### config.mk
export PLATFORM = ihp-sg13g2
export DESIGN_NAME = cmd_sequencer_flat
export DESIGN_NICKNAME = d
export VERILOG_FILES = /design/src/rtl/fsm_pp_pkg.sv /design/src/rtl/cmd_sequencer_if.sv /design/src/rtl/cmd_fifo.sv /design/src/rtl/cmd_sequencer.sv /design/src/flat_wrapper.sv
export SDC_FILE = /design/constraint.sdc
export NUM_CORES = 1
export LEC_CHECK = 0
export BUFFER_PORTS_ARGS = -buffer_cell sg13g2_buf_4
export CELL_PAD_IN_SITES_DETAIL_PLACEMENT = 0
export CELL_PAD_IN_SITES_GLOBAL_PLACEMENT = 1
export CORE_MARGIN = 25
export CORE_UTILIZATION = 50
export CTS_CLUSTER_SIZE = 5
export DETAILED_ROUTE_END_ITERATION = 8
export MAX_ROUTING_LAYER = Metal4
export PLACE_DENSITY = 0.89
export SLEW_MARGIN = 5
export SYNTH_ARGS = -nofsm -noshare
export SYNTH_HDL_FRONTEND = slang
export SYNTH_HIERARCHICAL = 1
export SYNTH_SLANG_ARGS = --single-unit
### constraint.sdc
create_clock -name clk -period 4.29 [get_ports clk]
set_clock_uncertainty 0.2 [all_clocks]
set_input_delay 0.429 -clock clk [delete_from_list [all_inputs] [get_ports clk]]
set_output_delay 0.429 -clock clk [all_outputs]
set_load 0.02 [all_outputs]
### src/rtl/fsm_pp_pkg.sv
// Shared phase encodings, code width and command payload for the command sequencer.
package fsm_pp_pkg;

  localparam int unsigned CODE_W  = 2;
  localparam int unsigned PHASE_W = 3;
  localparam int unsigned COUNT_W = 8;

  typedef enum logic [PHASE_W-1:0] {
    PH_IDLE = 3'd0,
    PH_REG  = 3'd1,
    PH_ADDR = 3'd2,
    PH_DATA = 3'd3,
    PH_WAIT = 3'd4
  } phase_e;

  typedef struct packed {
    logic [CODE_W-1:0] reg_code;
    logic [CODE_W-1:0] addr_code;
    logic [CODE_W-1:0] data_code;
  } cmd_t;

endpackage

### src/rtl/cmd_sequencer_if.sv
// Command handshake, downstream status and phase outputs of the command sequencer.
interface cmd_sequencer_if;

  logic                                cmd_valid;
  logic                                cmd_ready;
  logic [fsm_pp_pkg::CODE_W-1:0]       cmd_reg;
  logic [fsm_pp_pkg::CODE_W-1:0]       cmd_addr;
  logic [fsm_pp_pkg::CODE_W-1:0]       cmd_data;
  logic                                status;
  logic [fsm_pp_pkg::CODE_W-1:0]       register_out;
  logic [fsm_pp_pkg::CODE_W-1:0]       address_out;
  logic [fsm_pp_pkg::CODE_W-1:0]       data_out;
  logic [fsm_pp_pkg::PHASE_W-1:0]      phase;
  logic                                busy;
  logic                                done;
  logic                                error;
  logic [fsm_pp_pkg::COUNT_W-1:0]      done_count;

  modport master (
    output cmd_valid, cmd_reg, cmd_addr, cmd_data, status,
    input  cmd_ready, register_out, address_out, data_out, phase, busy, done, error, done_count
  );

  modport slave (
    input  cmd_valid, cmd_reg, cmd_addr, cmd_data, status,
    output cmd_ready, register_out, address_out, data_out, phase, busy, done, error, done_count
  );

endinterface

### src/rtl/cmd_fifo.sv
// DEPTH-entry command FIFO; full/empty decoded from a registered occupancy counter.
module cmd_fifo
  import fsm_pp_pkg::*;
#(
  parameter int unsigned DEPTH = 4
) (
  input  logic clk,
  input  logic reset,
  input  logic push,
  input  logic pop,
  input  cmd_t din,
  output cmd_t dout,
  output logic full,
  output logic empty
);

  localparam int unsigned PTR_W = $clog2(DEPTH);
  localparam int unsigned CNT_W = PTR_W + 1;

  cmd_t             mem_q [DEPTH];
  logic [PTR_W-1:0] wr_ptr_q;
  logic [PTR_W-1:0] rd_ptr_q;
  logic [CNT_W-1:0] count_q;
  logic             do_push;
  logic             do_pop;

  assign do_push = push && !full;
  assign do_pop  = pop && !empty;
  assign full    = (count_q == CNT_W'(DEPTH));
  assign empty   = (count_q == '0);
  assign dout    = mem_q[rd_ptr_q];

  always_ff @(posedge clk) begin
    if (reset) begin
      wr_ptr_q <= '0;
      rd_ptr_q <= '0;
      count_q  <= '0;
    end else begin
      if (do_push) wr_ptr_q <= wr_ptr_q + PTR_W'(1);
      if (do_pop)  rd_ptr_q <= rd_ptr_q + PTR_W'(1);
      case ({do_push, do_pop})
        2'b10:   count_q <= count_q + CNT_W'(1);
        2'b01:   count_q <= count_q - CNT_W'(1);
        default: count_q <= count_q;
      endcase
    end
  end

  // Storage carries no reset; occupancy alone defines validity.
  always_ff @(posedge clk) begin
    if (do_push) mem_q[wr_ptr_q] <= din;
  end

endmodule

### src/rtl/cmd_sequencer.sv
// Buffers commands and plays each out as REG/ADDR/DATA phases, then waits for status or times out.
module cmd_sequencer
  import fsm_pp_pkg::*;
#(
  parameter int unsigned DEPTH   = 4,
  parameter int unsigned TIMEOUT = 15
) (
  input  logic            clk,
  input  logic            reset,
  cmd_sequencer_if.slave  bus
);

  localparam int unsigned TIMER_W = 8;

  phase_e              state_q;
  logic [TIMER_W-1:0]  timer_q;
  logic [COUNT_W-1:0]  done_count_q;
  logic                live_q;
  logic                done_q;
  logic                error_q;
  logic [CODE_W-1:0]   reg_out_q;
  logic [CODE_W-1:0]   addr_out_q;
  logic [CODE_W-1:0]   data_out_q;
  logic [CODE_W-1:0]   hold_addr_q;
  logic [CODE_W-1:0]   hold_data_q;

  cmd_t fifo_din;
  cmd_t fifo_dout;
  logic fifo_full;
  logic fifo_empty;
  logic ready;
  logic push;
  logic pop;

  // live_q keeps cmd_ready low for the whole reset window.
  assign ready    = live_q && !fifo_full;
  assign push     = bus.cmd_valid && ready;
  assign pop      = (state_q == PH_IDLE) && !fifo_empty;
  assign fifo_din = {bus.cmd_reg, bus.cmd_addr, bus.cmd_data};

  cmd_fifo #(.DEPTH(DEPTH)) u_fifo (
    .clk   (clk),
    .reset (reset),
    .push  (push),
    .pop   (pop),
    .din   (fifo_din),
    .dout  (fifo_dout),
    .full  (fifo_full),
    .empty (fifo_empty)
  );

  always_ff @(posedge clk) begin
    if (reset) begin
      state_q      <= PH_IDLE;
      timer_q      <= '0;
      done_count_q <= '0;
      live_q       <= 1'b0;
      done_q       <= 1'b0;
      error_q      <= 1'b0;
      reg_out_q    <= '0;
      addr_out_q   <= '0;
      data_out_q   <= '0;
      hold_addr_q  <= '0;
      hold_data_q  <= '0;
    end else begin
      live_q     <= 1'b1;
      done_q     <= 1'b0;
      error_q    <= 1'b0;
      reg_out_q  <= '0;
      addr_out_q <= '0;
      data_out_q <= '0;
      case (state_q)
        PH_IDLE: begin
          if (!fifo_empty) begin
            reg_out_q   <= fifo_dout.reg_code;
            hold_addr_q <= fifo_dout.addr_code;
            hold_data_q <= fifo_dout.data_code;
            state_q     <= PH_REG;
          end
        end
        PH_REG: begin
          addr_out_q <= hold_addr_q;
          state_q    <= PH_ADDR;
        end
        PH_ADDR: begin
          data_out_q <= hold_data_q;
          state_q    <= PH_DATA;
        end
        PH_DATA: begin
          timer_q <= '0;
          state_q <= PH_WAIT;
        end
        PH_WAIT: begin
          // Completion wins over timeout on the last WAIT cycle.
          if (bus.status) begin
            done_q       <= 1'b1;
            done_count_q <= done_count_q + COUNT_W'(1);
            state_q      <= PH_IDLE;
          end else if (timer_q == TIMER_W'(TIMEOUT - 1)) begin
            error_q <= 1'b1;
            state_q <= PH_IDLE;
          end else begin
            timer_q <= timer_q + TIMER_W'(1);
          end
        end
        default: state_q <= PH_IDLE;
      endcase
    end
  end

  assign bus.cmd_ready    = ready;
  assign bus.register_out = reg_out_q;
  assign bus.address_out  = addr_out_q;
  assign bus.data_out     = data_out_q;
  assign bus.phase        = state_q;
  assign bus.busy         = (state_q != PH_IDLE) || !fifo_empty;
  assign bus.done         = done_q;
  assign bus.error        = error_q;
  assign bus.done_count   = done_count_q;

endmodule

### src/flat_wrapper.sv
// flat-port wrapper written by rule: the top's interface ports become plain ports
module cmd_sequencer_flat import fsm_pp_pkg::*;
#(
  parameter int unsigned DEPTH   = 4,
  parameter int unsigned TIMEOUT = 15
)
  (clk, reset, bus_cmd_valid, bus_cmd_reg, bus_cmd_addr, bus_cmd_data, bus_status, bus_cmd_ready, bus_register_out, bus_address_out, bus_data_out, bus_phase, bus_busy, bus_done, bus_error, bus_done_count);
  cmd_sequencer_if bus_i ();
  input  logic clk;
  input  logic reset;
  input wire logic [$bits(bus_i.cmd_valid)-1:0] bus_cmd_valid;
  input wire logic [$bits(bus_i.cmd_reg)-1:0] bus_cmd_reg;
  input wire logic [$bits(bus_i.cmd_addr)-1:0] bus_cmd_addr;
  input wire logic [$bits(bus_i.cmd_data)-1:0] bus_cmd_data;
  input wire logic [$bits(bus_i.status)-1:0] bus_status;
  output wire logic [$bits(bus_i.cmd_ready)-1:0] bus_cmd_ready;
  output wire logic [$bits(bus_i.register_out)-1:0] bus_register_out;
  output wire logic [$bits(bus_i.address_out)-1:0] bus_address_out;
  output wire logic [$bits(bus_i.data_out)-1:0] bus_data_out;
  output wire logic [$bits(bus_i.phase)-1:0] bus_phase;
  output wire logic [$bits(bus_i.busy)-1:0] bus_busy;
  output wire logic [$bits(bus_i.done)-1:0] bus_done;
  output wire logic [$bits(bus_i.error)-1:0] bus_error;
  output wire logic [$bits(bus_i.done_count)-1:0] bus_done_count;
  assign bus_i.cmd_valid = bus_cmd_valid;
  assign bus_i.cmd_reg = bus_cmd_reg;
  assign bus_i.cmd_addr = bus_cmd_addr;
  assign bus_i.cmd_data = bus_cmd_data;
  assign bus_i.status = bus_status;
  assign bus_cmd_ready = bus_i.cmd_ready;
  assign bus_register_out = bus_i.register_out;
  assign bus_address_out = bus_i.address_out;
  assign bus_data_out = bus_i.data_out;
  assign bus_phase = bus_i.phase;
  assign bus_busy = bus_i.busy;
  assign bus_done = bus_i.done;
  assign bus_error = bus_i.error;
  assign bus_done_count = bus_i.done_count;
  cmd_sequencer #(.DEPTH(DEPTH), .TIMEOUT(TIMEOUT)) u_core (.clk(clk), .reset(reset), .bus(bus_i));
endmodule
# After elaboration in Yosys (flattened, before gate mapping)
# Memories as Yosys holds them, arrays and structs flattened. A register that Yosys moved wholly into a read port is not among the register bits.
# Cells that the tools add are included.
op_classes:
  n_addsub: 6
  eq_ne: 12
  muxes: 15
  bitwise: 5
  n_reduce_logical: 22
ops:
  columns: ["op", "n"]
  rows:
  - ["8-bit by 1-bit adder with 8-bit output, second input constant", 2]
  - ["8-bit two-way mux", 2]
  - ["8-bit case mux with 2 select lines", 1]
  - ["3-bit case mux with 5 select lines", 1]
  - ["3-bit two-way mux", 3]
  - ["8-bit by 4-bit equality test with 1-bit output, second input constant", 1]
  - ["3-bit by 2-bit equality test with 1-bit output, second input constant", 2]
  - ["3-bit equality test, second input constant", 2]
  - ["3-bit zero test", 2]
  - ["2-bit != test, second input constant", 3]
  - ["3-bit case mux with 2 select lines", 1]
  - ["2-bit AND reduction", 3]
  - ["2-bit OR reduction", 3]
  - ["3-bit OR reduction", 2]
  - ["1-bit logical AND", 5]
  - ["1-bit two-way mux", 5]
  - ["1-bit NOT", 5]
  - ["2-bit by 1-bit adder with 2-bit output, second input constant", 2]
  - ["2-bit two-way mux", 2]
  - ["2-bit nonzero test", 2]
  - ["3-bit by 1-bit adder with 3-bit output, second input constant", 1]
  - ["3-bit by 1-bit equality test with 1-bit output, second input constant", 1]
  - ["3-bit by 2-bit != test with 1-bit output, second input constant", 1]
  - ["3-bit AND reduction", 1]
  - ["6 further kinds", 7]
word_totals:
  regBits: 39
  ram_bits: 24
  inputBits: 10
  output_inout_bits: 21
  word_cells: 75
  memories: 1
memory_table:
  columns: ["memory", "depth", "width", "read_ports", "rd_clocked_by_memory_dff", "write_ports", "line_no", "source"]
  rows:
  - ["u_core.u_fifo.mem_q", 4, 6, 1, 1, 1, "cmd_fifo.sv:20", "cmd_t mem_q [DEPTH];"]

# Longest topological paths before layout
# Gate-level depths: netlist (run 1).
depth:
  word_depth: 7
  depth_mapped: 11
  mapped_depth_nobuf: 8

# Hierarchy
# The synthesis (run 1) kept the hierarchy.
by_module_without_submodules:
  columns: ["module", "n_inst", "cells_each", "area_per_inst_um2", "seq_area_each_um2"]
  rows:
  - ["cmd_fifo", 1, 120, 2904.9, 1616.6]
  - ["cmd_sequencer", 1, 144, 2652.7, 1567.6]

# Worst setup path after synthesis (run 1)
# Ideal clock, no wire load.
synth_path:
  path_type: "register to register"
  from: "register u_core.u_fifo.count_q[0]"
  to: "memory u_core/u_fifo/mem_q[2][0] (netlist bit)"
  setup_ns: 0.122
  arrival_ns: 1.358
  required_time_ns: 3.968
  setup_slack_ns: 2.610
  path_stages_with_launch: 10
  n_path_buf: 2
  period_less_slack_ns: 1.680
  cell_sequence: "dfrbpq_1 -> buf_16 -> nor2_2 -> and2_2 -> nor2b_1 -> and2_1 -> buf_4 -> inv_1 -> nor4_2 -> mux2_1"
synth_between:
  elab_chain_cells: 7
synth_lines:
  columns: ["element", "line_no", "source"]
  rows:
  - ["from (decl)", "cmd_fifo.sv:23", "logic [CNT_W-1:0] count_q;"]
  - ["from (signal assigned)", "cmd_fifo.sv:42", "2'b10: count_q <= count_q + CNT_W'(1);"]
  - ["from (signal assigned)", "cmd_fifo.sv:43", "2'b01: count_q <= count_q - CNT_W'(1);"]
  - ["from (signal assigned)", "cmd_fifo.sv:44", "default: count_q <= count_q;"]
  - ["3-bit equality test", "cmd_fifo.sv:29", "assign full = (count_q == CNT_W'(DEPTH));"]
  - ["named net u_core.fifo_full", "cmd_sequencer.sv:29", "logic fifo_full;"]
  - ["1-bit zero test", "cmd_sequencer.sv:36", "assign ready = live_q && !fifo_full;"]
  - ["1-bit logical AND", "cmd_sequencer.sv:36", null]
  - ["named net bus_cmd_ready", "flat_wrapper.sv:16", "output wire logic [$bits(bus_i.cmd_ready)-1:0] bus_cmd_ready;"]
  - ["1-bit logical AND", "cmd_sequencer.sv:37", "assign push = bus.cmd_valid && ready;"]
  - ["named net u_core.push", "cmd_sequencer.sv:32", "logic push;"]
  - ["1-bit logical AND", "cmd_fifo.sv:27", "assign do_push = push && !full;"]
  - ["1-bit two-way mux", "cmd_fifo.sv:51", "if (do_push) mem_q[wr_ptr_q] <= din;"]
  - ["1-bit two-way mux (not written as such)", "cmd_fifo.sv:51", null]
  - ["to (decl)", "cmd_fifo.sv:20", null]
# The timed path passes the listed nets, and every way through them passes these cells.

# Worst setup path after layout (run 1)
layout_path:
  from: "register u_core.u_fifo.count_q[0]"
  to: "memory u_core/u_fifo/mem_q[0][1] (netlist bit)"
layout_between:
  elab_chain_cells: 7
layout_lines:
  columns: ["element", "line_no"]
  rows:
  - ["3-bit equality test", "cmd_fifo.sv:29"]
  - ["named net u_core.fifo_full", "cmd_sequencer.sv:29"]
  - ["1-bit zero test", "cmd_sequencer.sv:36"]
  - ["1-bit logical AND", "cmd_sequencer.sv:36"]
  - ["1-bit logical AND", "cmd_sequencer.sv:37"]
  - ["named net u_core.push", "cmd_sequencer.sv:32"]
  - ["1-bit logical AND", "cmd_fifo.sv:27"]
  - ["1-bit two-way mux", "cmd_fifo.sv:51"]
  - ["1-bit two-way mux (not written as such)", "cmd_fifo.sv:51"]
# The timed path passes the listed nets, and every way through them passes these cells.

==> results of run 1 <==
## metal layers
metal   GRT usage [%]  up-vias
Metal4         0.0760        0
Metal2           12.3      867
Metal5              -        -
Metal3           7.78       16
Metal1              -     1139
## synthesized netlist by cell type (all sizes together)
master,instances
and3,1
o21ai,4
xor2,8
inv,9
nor4,8
and4,1
dfrbpq,65
nand2,14
nand4,6
nor2b,6
mux4,6
nor3,5
and2,14
nor2,27
nand3,10
a21oi,13
xnor2,9
tiehi,2
or3,3
mux2,27
a221oi,1
or2,1
nand2b,5
nand3b,6
buf,13
## flip-flops by register name (all words and copies together) (netlist names), named ones only
register and flops:
u_core/bus.register_out 2, u_core/hold_data_q 2, u_core/u_fifo/rd_ptr_q 2, u_core/hold_addr_q 2
u_core/bus.phase 3, u_core/timer_q 8, u_core/u_fifo/count_q 3, u_core/bus.done 1
u_core/live_q 1, u_core/bus.error 1, u_core/bus.done_count 8, u_core/bus.address_out 2
u_core/u_fifo/mem_q 24, u_core/bus.data_out 2, u_core/u_fifo/wr_ptr_q 2
## where the power goes
part	switching [W]	internal (W)	total [W]
Sequential	0.0000194	0.000894	0.000913
Clock	0.000176	0.000291	0.000467
Combinational	0.0000631	0.0000649	0.000128
## metrics by stage
| stage | total power, W | instance area [um^2] | utilization (%) |
|---|---|---|---|
| after global placement | 0.00105 | 6350 | 59.5 |
| after CTS | 0.00152 | 6830 | 63.9 |
| after detailed placement | 0.00105 | 6350 | 59.5 |
| after floorplan | 0.00100 | 6010 | - |
| after global routing | 0.00156 | 6830 | 63.9 |
| final | 0.00151 | 6830 | 63.9 |
## path summary, 6_finish.rpt
path	from	to	slack, ns	cells after the start
worst max-delay path	u_core/u_fifo/count_q[0]	u_core/u_fifo/mem_q[0][1]	2.51	9
worst min-delay path	reset	u_core/u_fifo/count_q[1]	0.06	2
worst max register to register	u_core/u_fifo/count_q[0]	u_core/u_fifo/mem_q[0][1]	2.51	9
worst min register to register	u_core/hold_addr_q[1]	u_core/bus.address_out[1]	0.08	1
## worst max-delay path, cell delays in order, from the launching register on
cell and delay, ns:
dfrbpq_1 0.18, buf_1 0.17, nor2_2 0.08, and2_2 0.11, nor2b_1 0.08, and2_1 0.13, inv_1 0.06, a21oi_1 0.11
nand3_1 0.33, mux2_1 0.21
## kinds of logic (layout without fill, tap and decap cells)
logic type	after synthesis	in the layout	synth area share, %
xor gates and xnor gates	17	17	4.44
buffers and inverters	22	83	4.21
DFF	65	65	57.3
other	2	65	0.261
muxes	33	33	13.0
and+or+nand+nor	107	107	17.8
AOI/OAI and AO/OA	18	18	3.04
## final cells by class
| class | instances | area [um^2] |
|---|---|---|
| Multi-Input combinational cell | 175 | 2120 |
| Inverter | 9 | 49.0 |
| Tie cell | 65 | 472 |
| Clock inverter | 15 | 81.6 |
| Clock buffer | 17 | 392 |
| Fill cell | 522 | 3850 |
| Sequential cell | 65 | 3180 |
| Timing Repair Buffer | 42 | 523 |
==> results.md, run 1 <==
- Status: finished, violations left
- Failing checks: fanout limit
- Crit path launch type: register
- Layout Nets: just under 400
- Synth cell types: 35
- Fin worst setup slack: 2.51 ns
- Max Clock Freq: 562 MHz
- Routed length on Metal3: 3540 um
- Full die area: 24200 um^2
- Crit share post-route: between 40% and 50%
- Share of the synthesized area in the top cell type: 57.3%
- Final setup vio count: 0
- Max-fanout violation count: 1
- CTS hold repair buffers: 0
- Clk buf depth: 2
- Remaining antenna violation count: 0
- Worst Path Arrival: 1.79 ns
- Peak supply drop: 1.89 mV
- Avg Cell Area, Syn: 21.1 um^2
- Tap cells: 0
- Synth Cell Area: 5560 um^2
- Slew HR: 82.5%
- Rows: 27
- CTS tree: done
- Synth warn: 5
- DR vias/cell: ~5.2
- Chip Height: 155 um
- Pre-CTS setup slack: 2.50 ns
- GRT Total Usage: 6.82%
- Area contributors post-synth: dfrbpq_1 57%, mux2_1 8.5%, mux4_1 4.1%, nor2_1 3.4%, xnor2_1 2.4%
- Seq cells post-synth: 65
- Slew @ Worst Pin: 0.439 ns
- Commonest non-fill, non-tap cells in the layout: 65 x dfrbpq_1, 65 x tiehi, 31 x buf_4
- Setup_tns: 0 ns
- Leading area contributor after synthesis: dfrbpq_1
- Leak pwr: 281 nW
- Worst skew pair latency: 0.33 ns
- CTS sink count: 65
- Detailed Place HPWL: ~6200 um
- Crit Path Class: reg -> reg
- PostCTS Resize Cnt: 0
- Ant. Diodes: 0
- Detailed Route WL: 8230 um
- Final Max Tran Viols: 0
- First-pass GRT wire length: 13000 um
- DR top layer: Metal4
- Gpl congestion: 0.635
- Worst hold-check path type: in -> reg
- Post-placement cell count: about 360
- RSZ-0062 raised after global routing: false
- Wire length per cell: 21.2 um
- Io pins: 31
- Gate Count Post-Synth: 264
- Critical path data required time: 4.30 ns
- Vias: just over 2000
- Finished Layout Cells: 388
- # port buffers: 30
- Area Growth Syn to Fin: 22.8%
- Clock transition at the registers of the reported paths: around 0.030 ns
- H-tree levels: 4
- Root Driver: buf_4
- CTS buffer count: 17
- Tmin final: 1.78 ns
- MaxCap Viol Count: 0
- DRC viols: 0
- WL Metal2: 4580 um
- Seq/Total Area, Yosys: between 50% and 60%
- Die X: approximately 160 um
- Worst Setup End Kind: register
- Initial drt markers: 115
- Max Fanout on Critical Path: 8
- Initial antenna violation count: 0
- Effective utilization at floorplan: 52.0%
- Share of layout cells above drive strength 1: 13.9%
- DR pass1 iterations: 4
- Setup bufs post-CTS: 0
- Core region area: 10700 um^2
- Routed wl Metal4: 101 um
- Number of global-route vias before repair: 2144
- P per Cell Area: 221 nW/um^2
- Worst hold slack: 0.0554 ns
- Largest net degree at the start of global routing: 17
- Final Hold Viols: 0
- GRT overflow: 0
No activity file was read; power rests on OpenSTA's default activity.
==> run 2, diff against run 1 <==
--- a/config.mk
+++ b/config.mk
@@ -9,11 +9,11 @@
 export CELL_PAD_IN_SITES_DETAIL_PLACEMENT = 0
 export CELL_PAD_IN_SITES_GLOBAL_PLACEMENT = 1
 export CORE_MARGIN = 25
-export CORE_UTILIZATION = 50
+export CORE_UTILIZATION = 49
 export CTS_CLUSTER_SIZE = 5
 export DETAILED_ROUTE_END_ITERATION = 8
 export MAX_ROUTING_LAYER = Metal4
-export PLACE_DENSITY = 0.89
+export PLACE_DENSITY = 0.88
 export SLEW_MARGIN = 5
 export SYNTH_ARGS = -nofsm -noshare
 export SYNTH_HDL_FRONTEND = slang
==> constraint.sdc (replaced) <==
create_clock -name clk -period 1.67 [get_ports clk]
set_clock_uncertainty 0.2 [all_clocks]
set_input_delay 0.167 -clock clk [delete_from_list [all_inputs] [get_ports clk]]
set_output_delay 0.167 -clock clk [all_outputs]
set_load 0.02 [all_outputs]
==> results.md, run 2 (synthesis gave the netlist of run 1 again) <==
- Full die area: 24500 um^2
- Share of layout cells above drive strength 1: 13.7%
- Critical path data required time: 1.68 ns
- Area Growth Syn to Fin: 26.0%
- Slew @ Worst Pin: 0.311 ns
- First-pass GRT wire length: 13400 um
- Final core occ: about 65%
- Layout Nets: 399
- Largest net degree at the start of global routing: 17
- Max reg flops: 24
- Remaining antenna violation count: 0
- PostCTS Resize Cnt: 0
- Crit path launch type: register
- Leak pwr: 276 nW
- Chip Height: 157 um
- Number of global-route vias before repair: approximately 2200
- Worst skew pair latency: 0.33 ns
- Max Fanout on Critical Path: 6
- Worst Path Arrival: 1.56 ns
- Final setup vio count: 0
- Vias: 2085
- DRC viols: 0
- Clk buf depth: 2
- Root Driver: buf_4
- Peak supply drop: 4.62 mV
- CTS hold repair buffers: 8
- CTS tree: done
- DR vias/cell: 5.19
- Clock transition at the registers of the reported paths: around 0.030 ns
- RSZ-0062 raised after global routing: false
- Initial antenna violation count: 0
- Rows: 27
- WL Metal2: ~4600 um
- Commonest non-fill, non-tap cells in the layout: 65 x dfrbpq_1, 65 x tiehi, 31 x buf_4
- Filler cells: between 500 and 600
- Worst hold-check path type: in -> reg
- Setup_tns: 0 ns
- Largest Register: u_core/u_fifo/mem_q
- Setup bufs post-CTS: 0
- Pre-CTS setup slack: 0.140 ns
- Gpl congestion: ~0.64
- Final Hold Viols: 0
- Slew HR: approximately 88%
- Max-fanout violation count: 1
- Final Max Tran Viols: 0
- Tap cells: 0
- Initial drt markers: 100
- Core region area: 10800 um^2
- GRT Total Usage: 6.86%
- Die X: 157 um
- Routed length on Metal3: ~3600 um
- Max Clock Freq: ~650 MHz
- GRT overflow: 0
- Fin worst setup slack: 0.127 ns
- Crit Path Class: reg -> reg
- Wire length per cell: 20.3 um
- Detailed Place HPWL: 6130 um
- Tmin final: 1.54 ns
- Ant. Diodes: 0
- CTS sink count: 65
- Status: finished, violations left
- CTS buffer count: 17
- Detailed Route WL: 8180 um
- Routed wl Metal4: 24 um
- Worst Setup End Kind: register
- Io pins: 31
- Failing checks: fanout limit
- Crit share post-route: approximately 92%
- P per Cell Area: approximately 560 nW/um^2
- Effective utilization at floorplan: 51.6%
- DR pass1 iterations: 4
- MaxCap Viol Count: 0
- # port buffers: 30
- H-tree levels: 4
## run 2: changes by cell type in the layout (fill, tap and decap cells not counted)
cell and delta:
nor2b_1 -1, dlygate4sd3_1 +8, nor2b_2 +1, buf_1 +6
## run 2: final cells by class
class / instances / area [um^2] / area share, %
tie cells: 65 / 472 / 6.74
flip-flops and latches: 65 / 3180 / 45.5
clock inverters: 15 / 81.6 / 1.17
inverters: 9 / 49.0 / 0.699
multi-input cells: 175 / 2130 / 30.4
clock buffers: 17 / 392 / 5.60
repair buffers: 56 / 697 / 9.95
## run 2: critical path: stages, from the launching register on
cell      delay [ns]
dfrbpq_1        0.22
and2_2          0.12
nor2b_2         0.06
and2_1          0.13
nand2_1         0.07
a21oi_1         0.15
and2_1          0.26
mux2_1          0.21
## run 2: stage by stage
stage                     cells  area, um^2  power [W]  hold slack [ns]
after floorplan             327        6020    0.00258           0.0197
after global placement      362        6400    0.00269           0.0602
after detailed placement    362        6400    0.00270           0.0633
after CTS                   402        7000    0.00392           0.0321
after global routing        402        7000    0.00404           0.0294
final                       402        7000    0.00389           0.0433
## run 2: final timing paths
path	depth (start not counted)	slack, ns	end	start
max	7	0.13	u_core/u_fifo/mem_q[3][3]	u_core/u_fifo/count_q[2]
min	6	0.04	u_core/u_fifo/wr_ptr_q[0]	bus_cmd_valid
max reg2reg	7	0.13	u_core/u_fifo/mem_q[3][3]	u_core/u_fifo/count_q[2]
min reg2reg	1	0.07	u_core/bus.data_out[0]	u_core/hold_data_q[0]
## run 2: per-layer routing
metal   part of all wire, %  vias to the layer above  GRT usage [%]
Metal2                   56                      908           12.5
Metal1                    -                     1165              -
Metal5                    0                        -              -
Metal3                   44                       12           7.79
Metal4                 0.29                        0              0
## run 2: power breakdown
part,switching (W),internal [W]
clock network,0.000457,0.000748
logic,0.000162,0.000179
registers,0.0000479,0.00230
